--- src/rtl/serial_add_ctrl.sv ---
// Bit-serial adder controller: streams two WIDTH-bit operands LSB-first through
// one external 1-bit full adder and reassembles the sum with start/busy/done.
module serial_add_ctrl #(
    parameter int WIDTH = 4,
    parameter int CW    = 6
) (
    input  logic             clk,
    input  logic             rst_n,
    input  logic             start,
    input  logic [WIDTH-1:0] a,
    input  logic [WIDTH-1:0] b,
    input  logic             cin,
    output logic             fa_a,
    output logic             fa_b,
    output logic             fa_cin,
    input  logic             fa_s,
    input  logic             fa_cout,
    output logic             busy,
    output logic             done,
    output logic [WIDTH-1:0] sum,
    output logic             cout
);

    typedef enum logic [1:0] {
        IDLE = 2'd0,
        RUN  = 2'd1,
        DONE = 2'd2
    } state_t;

    state_t           state_q;
    logic [WIDTH-1:0] a_sh_q;
    logic [WIDTH-1:0] b_sh_q;
    logic [WIDTH-1:0] s_sh_q;
    logic [WIDTH-1:0] sum_q;
    logic [CW-1:0]    cnt_q;
    logic             carry_q;
    logic             cout_q;
    logic             busy_q;
    logic             done_q;

    logic [WIDTH-1:0] s_sh_d;
    logic             last_d;
    logic             in_run;

    assign in_run = (state_q == RUN);
    assign s_sh_d = {fa_s, s_sh_q[WIDTH-1:1]};
    assign last_d = (cnt_q == CW'(WIDTH - 1));

    // The adder is held at all-zero inputs whenever no addition is in progress.
    assign fa_a   = in_run & a_sh_q[0];
    assign fa_b   = in_run & b_sh_q[0];
    assign fa_cin = in_run & carry_q;

    assign busy = busy_q;
    assign done = done_q;
    assign sum  = sum_q;
    assign cout = cout_q;

    always_ff @(posedge clk or negedge rst_n) begin
        if (!rst_n) begin
            state_q <= IDLE;
            a_sh_q  <= '0;
            b_sh_q  <= '0;
            s_sh_q  <= '0;
            sum_q   <= '0;
            cnt_q   <= '0;
            carry_q <= 1'b0;
            cout_q  <= 1'b0;
            busy_q  <= 1'b0;
            done_q  <= 1'b0;
        end else begin
            case (state_q)
                RUN: begin
                    a_sh_q  <= a_sh_q >> 1;
                    b_sh_q  <= b_sh_q >> 1;
                    s_sh_q  <= s_sh_d;
                    carry_q <= fa_cout;
                    cnt_q   <= cnt_q + CW'(1);
                    if (last_d) begin
                        sum_q   <= s_sh_d;
                        cout_q  <= fa_cout;
                        state_q <= DONE;
                        busy_q  <= 1'b0;
                        done_q  <= 1'b1;
                    end
                end
                default: begin
                    // IDLE and DONE both accept a request; DONE lasts a single cycle.
                    done_q <= 1'b0;
                    if (start) begin
                        a_sh_q  <= a;
                        b_sh_q  <= b;
                        carry_q <= cin;
                        cnt_q   <= '0;
                        state_q <= RUN;
                        busy_q  <= 1'b1;
                    end else begin
                        state_q <= IDLE;
                    end
                end
            endcase
        end
    end

endmodule
--- config.mk ---
export PLATFORM = asap7
export DESIGN_NAME = serial_add_ctrl
export DESIGN_NICKNAME = d
export VERILOG_FILES = /design/src/rtl/serial_add_ctrl.sv
export SDC_FILE = /design/constraint.sdc
export NUM_CORES = 1
export LEC_CHECK = 0
export BUFFER_PORTS_ARGS = -buffer_cell BUFx2_ASAP7_75t_R
export CAP_MARGIN = 20
export CORE_MARGIN = 1.5
export CORE_UTILIZATION = 60
export CORNER = WC
export CTS_CLUSTER_SIZE = 30
export DETAILED_ROUTE_END_ITERATION = 6
export PLACE_DENSITY = 0.85
export SYNTH_ARGS = -nofsm -noshare
export SYNTH_HDL_FRONTEND = slang
export SYNTH_SLANG_ARGS = --single-unit
--- constraint.sdc ---
# times in ps, capacitances in fF
create_clock -name clk -period 580 [get_ports clk]
set_input_delay 116 -clock clk [delete_from_list [all_inputs] [get_ports clk]]
set_output_delay 116 -clock clk [all_outputs]
set_load 5 [all_outputs]
==> flow_summary_export.csv, run 1 <==
group,metric,value,unit
logic_synthesis,synthAdderAreaFrac,0,%
timing,finalCriticalPeriod,523.4,ps
die,pin_count,24,
detailed_routing,drtPass1Iterations,2,
global_route,grt.overflow.total,0,
cts,tritoncts,"done",
layout,fin_nets,182,
timing,setup_slack,56.56,ps
logic_synthesis,netlist_instances,123,
logic_synthesis,synth_compound_area_share,21.27,%
die,core-area,30.03,um2
timing,setup-violations-final,0,
detailed_routing,ant_nets,0,
setup_path,cp.arrival,407,ps
timing,fin_skew,7.873,ps
placed_design,numPortBuffers,23,
die,die-area,73.86,um2
timing,clock.fmax,1.910,GHz
logic_synthesis,seq_area_frac_synth,52.48,%
layout,drive_above_1_share,28.74,%
logic_synthesis,ys_seq_elements,26,
timing,fin_setup_tns,0,ps
timing,min_period_over_period,90.25,%
detailed_routing,routed_wirelength,306,um
global_route,busiest_layer,"M2",
placed_design,dp_hpwl,242,um
power_and_ir_drop,leakage,0.1923,uW
setup_path,cp_cell_sequence,"INVx1, NAND2x1, NOR2x1, BUFx2",
global_route,grt_pass1_vias,1153,
timing,slew_violations,0,
global_route,gr-usage-m2,11.42,%
cts,cts_setup_buffers,0,
timing,slew_headroom,42.06,%
cts,cts_hold_buf,0,
cts,clk_latency,74,ps
power_and_ir_drop,irDropWorstVdd,0.005529,V
layout,area_growth,17.93,%
global_route,grtUsagem3,9.878,%
cts,clkSinkCount,26,
logic_synthesis,synth_top_area_share,52.48,%
logic_synthesis,synth_area,18.78,um2
logic_synthesis,yosys.area_share.simple,16.69,%
timing,hold_ws,55.58,ps
logic_synthesis,ys_types,23,
detailed_routing,drc,0,
detailed_routing,first_iter_violations,20,
logic_synthesis,synthArstFlopShare,100.0,%
logic_synthesis,synth_top_cells_by_area,"DFFASRHQNx1 52%, AOI21x1 8.1%, OA211x2 6.8%",
cts,cts.clk_slew.worst_paths,67,ps
cts,cts_resized,0,
die,die_y,8.594,um
cts,clk_path_buf_depth,2,
logic_synthesis,synth-main-ff-cell,"DFFASRHQNx1",
setup_path,endpoint_kind,"output pin",
setup_path,cp_max_fo,16,
die,dieWidth,8.594,um
die,initial_core_util,62.52,%
layout,final_util,73.74,%
setup_path,cp.required,464,ps
cts,htreeDepth,1,
setup_path,startpoint_type,"flop",
timing,tightestPinTransition,185.4,ps
cts,cts_buffers,3,
timing,rsz0062_at_grt,"no",
die,placement_rows,20,
run,cap_viol_max_count,0,
power_and_ir_drop,power_density,8608,nW/um2
global_route,grt_pass1_wl,518,um
logic_synthesis,synth_top_cell_by_area,"DFFASRHQNx1",
placed_design,post-place-ws,155.9,ps
global_route,use_m4,1.622,%
layout,diodes,0,
min_path,min_path_type,"input port to asynchronous set/reset pin",
cts,cts_root_buf,"BUFx2",
setup_path,critPathKind,"flop to output pin",
detailed_routing,vias,1220,
timing,hold_viol,0,
setup_path,crit_slowest_cell,"NAND2x1",
global_route,grt_usage,5.124,%
logic_synthesis,syn_avg_cell_area,0.1527,um2
detailed_routing,avgRoutedWirePerCell,1.478,um
logic_synthesis,yosysWarningCount,1,
logic_synthesis,synth_comb_area_leader,"compound AO/OA/AOI/OAI gates",
logic_synthesis,yosysMostFrequentCell,"DFFASRHQNx1",
logic_synthesis,yosys-top-cells-count,"26 x DFFASRHQNx1, 14 x INVx1, 13 x AOI21x1, 11 x NAND2x1, 11 x OA211x2",
placed_design,place_congestion,0.4995,
setup_path,r2r_setup_slack,198,ps
setup_path,slowest_delay,102,ps
logic_synthesis,synthXorXnorAreaFrac,0,%
status,status,"complete, no violations",
global_route,grt_max_degree,27,
detailed_routing,vias_per_cell,5.894,
power_and_ir_drop,p_total,190.6,uW
==> registers in the layout (all words and copies together), names as in the netlist, 3 cells and up <==
| register | cells |
|---|---|
| a_sh_q | 4 |
| b_sh_q | 4 |
| cnt_q | 6 |
| s_sh_q | 3 |
| sum | 4 |
==> cells by family after synthesis <==
family | Yosys count
other | 1
AOI/OAI and AO/OA | 36
DFF | 26
buffers and inverters | 25
and+or+nand+nor | 35
==> power by group <==
part           total, uW  switching (uW)  internal (uW)
registers           81.0            14.7           66.3
logic               92.7            54.1           38.4
clock network       17.0            12.1           4.84
==> metal layers <==
layer  share of wire, %  vias up  wire length, um
M7                    0        -                0
M6                    0        0                0
M5                  4.2        0               13
M1                    -      468                -
M3                   49       73              151
M4                  8.5       15               26
M2                   38      664              115
==> critical path: cells and delay by family (launching register included) <==
family                 cells  cell delay, ps
flip-flops                 1             100
AND/OR/NAND/NOR            2             141
buffers and inverters      2              89
==> through the flow <==
| stage | cells | instance area (um2) |
|---|---|---|
| 2_1_floorplan | 148 | 19.87 |
| 3_3_place_gp | 203 | 21.86 |
| 3_5_place_dp | 203 | 21.86 |
| 4_1_cts | 207 | 22.15 |
| 5_1_grt | 207 | 22.15 |
| 6_report | 207 | 22.15 |
==> cell type report <==
cell class / count / area [um2]
flip-flops and latches: 26 / 9.856
fillers: 163 / 7.888
multi-input cells: 71 / 7.130
repair buffers: 24 / 1.750
well taps: 40 / 1.166
tie cells: 26 / 1.137
inverters: 16 / 0.8165
clock buffers: 3 / 0.2187
clock inverters: 1 / 0.07290
==> cells in the final DEF (no fill, tap or decap) <==
| master | count |
|---|---|
| BUFx2 | 27 |
| DFFASRHQNx1 | 26 |
| TIEHIx1 | 26 |
| INVx1 | 14 |
| AOI21x1 | 13 |
| NAND2x1 | 11 |
| OA211x2 | 11 |
| AND3x1 | 9 |
| NOR2x1 | 8 |
| AO21x1 | 8 |
| OR2x2 | 2 |
| AO21x2 | 2 |
| AND2x2 | 2 |
| INVx8 | 1 |
| OR5x1 | 1 |
| AND4x2 | 1 |
| AND4x1 | 1 |
| INVx2 | 1 |
| AOI211x1 | 1 |
| OAI21x1 | 1 |
| INVx3 | 1 |
==> worst paths after layout <==
kind                            depth (start not counted)              startpoint                    end
worst max-delay path                                    4  state_q[0]$_DFFE_PN0P_                   fa_b
worst min-delay path                                    1                   rst_n  a_sh_q[0]$_DFFE_PN0P_
worst max register to register                          5        done$_DFFE_PN0P_   cnt_q[4]$_DFFE_PN0P_
worst min register to register                          1   b_sh_q[1]$_DFFE_PN0P_  b_sh_q[0]$_DFFE_PN0P_
max in group asynchronous                               1                   rst_n       cout$_DFFE_PN0P_
min in group clk                                        3                 fa_cout    carry_q$_DFFE_PN0P_
No activity file was read; power rests on OpenSTA's default activity.
==> run 2, diff against run 1 <==
--- a/config.mk
+++ b/config.mk
@@ -7,12 +7,14 @@
 export LEC_CHECK = 0
 export BUFFER_PORTS_ARGS = -buffer_cell BUFx2_ASAP7_75t_R
 export CAP_MARGIN = 20
+export CELL_PAD_IN_SITES_DETAIL_PLACEMENT = 0
+export CELL_PAD_IN_SITES_GLOBAL_PLACEMENT = 1
 export CORE_MARGIN = 1.5
-export CORE_UTILIZATION = 60
+export CORE_UTILIZATION = 48
 export CORNER = WC
 export CTS_CLUSTER_SIZE = 30
 export DETAILED_ROUTE_END_ITERATION = 6
-export PLACE_DENSITY = 0.85
+export PLACE_DENSITY_LB_ADDON = 0.1
 export SYNTH_ARGS = -nofsm -noshare
 export SYNTH_HDL_FRONTEND = slang
 export SYNTH_SLANG_ARGS = --single-unit
==> run 2 against run 1 <==
Routed wire length grew 3.6%; first-iteration DRC count grew 95%; sequential cell count is the same; die area grew 16%; maximum frequency shrank 0.87%; non-clock buffer count is the same; sequential power is essentially flat; final cell count grew 1.9%; clock skew shrank 0.53 ps; cell area grew 0.53%; critical path depth is the same; sequential share of layout area shrank 0.23 points; largest power group unchanged; highest routed layer unchanged.
==> flow_summary_export.csv, run 2 (synthesized netlist as in run 1, its figures left out) <==
group,metric,value,unit
detailed_routing,ant_nets,0,
timing,tightestPinTransition,188.7,ps
layout,area_growth,18.56,%
die,pin_count,24,
timing,min_period_over_period,91.04,%
power_and_ir_drop,p_clk_share,9.2,%
timing,setup-violations-final,0,
power_and_ir_drop,p_comb_share,48.5,%
cts,cts_buffers,3,
detailed_routing,first_iter_violations,39,
die,dieWidth,9.254,um
timing,finalCriticalPeriod,528.0,ps
setup_path,startpoint_type,"flop",
power_and_ir_drop,leakage,0.1923,uW
timing,setup_slack,51.97,ps
die,die_y,9.254,um
timing,fin_skew,7.343,ps
global_route,grt_pass1_vias,1150,
layout,drive_above_1_share,28.74,%
setup_path,cp_max_fo,16,
cts,clk_latency,75,ps
placed_design,numPortBuffers,23,
detailed_routing,vias_per_cell,5.749,
setup_path,worst_r2r_startpoint,"done$_DFFE_PN0P_",
placed_design,post-place-ws,150.6,ps
detailed_routing,drc,0,
timing,slew_violations,0,
cts,clk_path_buf_depth,2,
timing,hold_viol,0,
status,status,"complete, no violations",
setup_path,cp.arrival,412,ps
power_and_ir_drop,seqPwrFrac,42.2,%
setup_path,r2r_setup_slack,192,ps
die,die-area,85.64,um2
power_and_ir_drop,irDropWorstVdd,0.002244,V
timing,clock.fmax,1.894,GHz
global_route,grt_max_degree,27,
timing,rsz0062_at_grt,"no",
global_route,grt_pass1_wl,531,um
layout,largest_reg_flops,6,
timing,fin_setup_tns,0,ps
layout,diodes,0,
layout,fin_nets,182,
global_route,grt.overflow.total,0,
power_and_ir_drop,swShare,42.66,%
die,core-area,36.89,um2
cts,cts_hold_buf,0,
setup_path,endpoint_kind,"output pin",
cts,cts_setup_buffers,0,
detailed_routing,drtPass1Iterations,3,
cts,htreeDepth,1,
power_and_ir_drop,p_int,109.6,uW
layout,final_common_cell,"BUFx2",
cts,cts_resized,0,
die,initial_core_util,50.91,%
die,placement_rows,22,
cts,clkSinkCount,26,
cts,tritoncts,"done",
detailed_routing,routed_wirelength,317,um
power_and_ir_drop,power_density,8598,nW/um2
run,cap_viol_max_count,0,
setup_path,critPathKind,"flop to output pin",
layout,regMostFlops,"cnt_q",
layout,final_cell_mix,"27 x BUFx2, 26 x DFFASRHQNx1, 26 x TIEHIx1",
power_and_ir_drop,p_total,191.4,uW
detailed_routing,avgRoutedWirePerCell,1.502,um
global_route,grt_usage,4.624,%
placed_design,dp_hpwl,237.2,um
placed_design,place_congestion,0.4790,
timing,slew_headroom,41.02,%
detailed_routing,vias,1213,
cts,cts.clk_slew.worst_paths,72,ps
cts,cts_root_buf,"BUFx2",
min_path,min_path_type,"input port to flop",
power_and_ir_drop,power.switching,81.66,uW
setup_path,cp.required,464,ps
min_path,min_from,"fa_cout",
setup_path,startpoint,"state_q[0]$_DFFE_PN0P_",
## run 2: cell counts in the layout (fill, tap and decap cells not counted)
Identical to the previous run, type by type.
## run 2: final timing paths
path	to	cells past startpoint
setup reg to reg	cnt_q[4]$_DFFE_PN0P_	5
hold / removal	carry_q$_DFFE_PN0P_	3
setup / recovery	fa_b	4
min in group asynchronous	sum[0]$_DFFE_PN0P_	1
hold reg to reg	b_sh_q[0]$_DFFE_PN0P_	1
max in group asynchronous	s_sh_q[2]$_DFFE_PN0P_	1
## run 2: final cells by class
| cell class | count | area [um2] |
|---|---|---|
| inverter | 16 | 0.8165 |
| tap | 44 | 1.283 |
| clock buffer | 3 | 0.2187 |
| clock inverter | 1 | 0.07290 |
| sequential | 26 | 9.856 |
| multi-input combinational | 71 | 7.130 |
| tie | 26 | 1.137 |
| timing repair buffer | 24 | 1.750 |
| fill | 216 | 14.62 |
## run 2: power by group through the flow
stage                     logic (uW)  clock network [uW]  registers [uW]
after floorplan                 81.7                   0            79.9
final                           92.9                17.7            80.8
after detailed placement        93.6                   0            82.0
after CTS                       93.8                17.9            80.9
after global placement          92.1                   0            81.8
after global routing            98.3                19.0            82.2
## run 2: through the flow
step / utilization (%) / instance area (um2) / hold WS [ps] / instances
floorplan: - / 19.87 / 79.15 / 148
global placement: 59.57 / 21.97 / 81.08 / 207
detailed placement: 59.57 / 21.97 / 83.45 / 207
CTS: 60.36 / 22.26 / 54.68 / 211
global route: 60.36 / 22.26 / 51.92 / 211
finish: 60.36 / 22.26 / 52.92 / 211
## run 2: critical path: stages (launching register included)
cell and delay, ps:
DFFASRHQNx1 100, INVx1 38, NAND2x1 104, NOR2x1 41, BUFx2 52
## run 2: routing by layer
metal  part of all wire, %  wire (um)  vias up  global-route usage (%)
M1                       -          -      468                       -
M2                      37        117      680                   10.10
M3                      50        157       52                   9.215
M4                     8.5         27       13                   1.689
M5                     4.1         13        0                   1.555
M6                       0          0        0                       0
M7                       0          0        -                       0
==> run 3, diff against run 2 <==
--- a/config.mk
+++ b/config.mk
@@ -14,7 +14,9 @@
 export CORNER = WC
 export CTS_CLUSTER_SIZE = 30
 export DETAILED_ROUTE_END_ITERATION = 6
+export GPL_TIMING_DRIVEN = 1
 export PLACE_DENSITY_LB_ADDON = 0.1
 export SYNTH_ARGS = -nofsm -noshare
 export SYNTH_HDL_FRONTEND = slang
 export SYNTH_SLANG_ARGS = --single-unit
+export TNS_END_PERCENT = 100
==> constraint.sdc (replaced) <==
# times in ps, capacitances in fF
create_clock -name clk -period 580 [get_ports clk]
set_input_delay 87 -clock clk [delete_from_list [all_inputs] [get_ports clk]]
set_output_delay 87 -clock clk [all_outputs]
set_load 5 [all_outputs]
==> run 3 against run 2 <==
Largest cell class unchanged; utilization did not move; sequential share of layout area did not move; non-clock buffer count unchanged; final cell count stayed put.
==> flow_summary_export.csv, run 3 (synthesized netlist as in run 1, its figures left out) <==
group,metric,value,unit
status,status,"complete, no violations",
timing,slew_headroom,41.40,%
min_path,min_path_type,"input port to flop",
layout,drive_above_1_share,28.74,%
die,core-area,36.89,um2
detailed_routing,vias_per_cell,5.777,
timing,fin_skew,7.975,ps
layout,final_cell_mix,"27 x BUFx2, 26 x DFFASRHQNx1, 26 x TIEHIx1",
timing,min_period_over_period,85.88,%
die,pin_count,24,
setup_path,cp.required,493,ps
layout,final_common_cell,"BUFx2",
layout,final_cell_area,22.26,um2
setup_path,cp.arrival,411,ps
power_and_ir_drop,power_density,8576,nW/um2
cts,clk_latency,75,ps
cts,htreeDepth,1,
die,placement_rows,22,
cts,cts_root_buf,"BUFx2",
layout,largest_reg_flops,6,
power_and_ir_drop,p_total,190.9,uW
setup_path,endpoint_kind,"output pin",
placed_design,dp_hpwl,239.4,um
power_and_ir_drop,irDropWorstVdd,0.002388,V
placed_design,place_area,21.97,um2
timing,hold_viol,0,
global_route,grt_usage,4.583,%
cts,tritoncts,"done",
detailed_routing,drtPass1Iterations,3,
die,die-area,85.64,um2
detailed_routing,routed_wirelength,310,um
die,die_y,9.254,um
layout,final_util,60.36,%
cts,cts_hold_buf,0,
timing,tightestPinTransition,187.5,ps
cts,cts.clk_slew.worst_paths,70,ps
setup_path,critPathKind,"flop to output pin",
cts,clk_path_buf_depth,2,
die,initial_core_util,50.91,%
placed_design,numPortBuffers,23,
timing,fin_setup_tns,0,ps
setup_path,cp_max_fo,16,
layout,diodes,0,
timing,rsz0062_at_grt,"no",
detailed_routing,routed-wl-m3,155,um
setup_path,startpoint_type,"flop",
global_route,grt_pass1_wl,525,um
cts,cts_buffers,3,
cts,cts_setup_buffers,0,
placed_design,place_congestion,0.4790,
detailed_routing,drt-m2-wl,116,um
layout,fin_nets,182,
timing,clock.fmax,2.008,GHz
detailed_routing,dr_wl_m4,23,um
global_route,grt_max_degree,27,
cts,clkSinkCount,26,
timing,setup_slack,81.88,ps
detailed_routing,avgRoutedWirePerCell,1.469,um
detailed_routing,drc,0,
die,dieWidth,9.254,um
detailed_routing,first_iter_violations,54,
placed_design,post-place-ws,179.7,ps
global_route,grt_pass1_vias,1150,
global_route,grt.overflow.total,0,
cts,cts_resized,0,
timing,slew_violations,0,
power_and_ir_drop,leakage,0.1923,uW
detailed_routing,ant_nets,0,
detailed_routing,vias,1219,
timing,setup-violations-final,0,
layout,regMostFlops,"cnt_q",
timing,finalCriticalPeriod,498.1,ps
layout,area_growth,18.56,%
run,cap_viol_max_count,0,
run 3: layout make-up:
cell class | count | area (um2)
Fill cell | 208 | 14.62
Sequential cell | 26 | 9.856
Multi-Input combinational cell | 71 | 7.130
Timing Repair Buffer | 24 | 1.750
Tap cell | 44 | 1.283
Tie cell | 26 | 1.137
Inverter | 16 | 0.8165
Clock buffer | 3 | 0.2187
Clock inverter | 1 | 0.07290
run 3: power by group:
group | internal (uW) | switching (uW)
Sequential | 66.3 | 14.4
Clock | 4.84 | 12.5
Combinational | 38.4 | 54.2
Total | 110 | 81.2
run 3: through the flow:
| stage | hold WS, ps | instances |
|---|---|---|
| global placement | 81.09 | 207 |
| floorplan | 58.75 | 148 |
| finish | 25.29 | 211 |
| global route | 23.36 | 211 |
| detailed placement | 83.47 | 207 |
| CTS | 25.28 | 211 |
run 3: critical path, stage by stage (launching register included):
cell and delay [ps]:
DFFASRHQNx1 100, INVx1 37, NAND2x1 103, NOR2x1 41
BUFx2 52
run 3: final timing paths:
kind                                   startpoint                    end  slack (ps)  depth (start not counted)
max in group asynchronous                   rst_n  b_sh_q[1]$_DFFE_PN0P_         507                          1
hold / removal                            fa_cout    carry_q$_DFFE_PN0P_          25                          3
hold reg to reg             b_sh_q[1]$_DFFE_PN0P_  b_sh_q[0]$_DFFE_PN0P_          71                          1
setup reg to reg                 done$_DFFE_PN0P_   cnt_q[4]$_DFFE_PN0P_         193                          5
min in group asynchronous                   rst_n   cnt_q[5]$_DFFE_PN0P_          28                          1
setup / recovery           state_q[0]$_DFFE_PN0P_                   fa_b          82                          4
run 3: routing by layer:
metal	vias to the layer above	share of wire, %	GRT usage (%)
M1	468	-	-
M2	676	37	9.675
M3	60	50	9.251
M4	15	7.4	1.689
M5	0	4.5	1.749
M6	0	0	0
M7	-	0	0
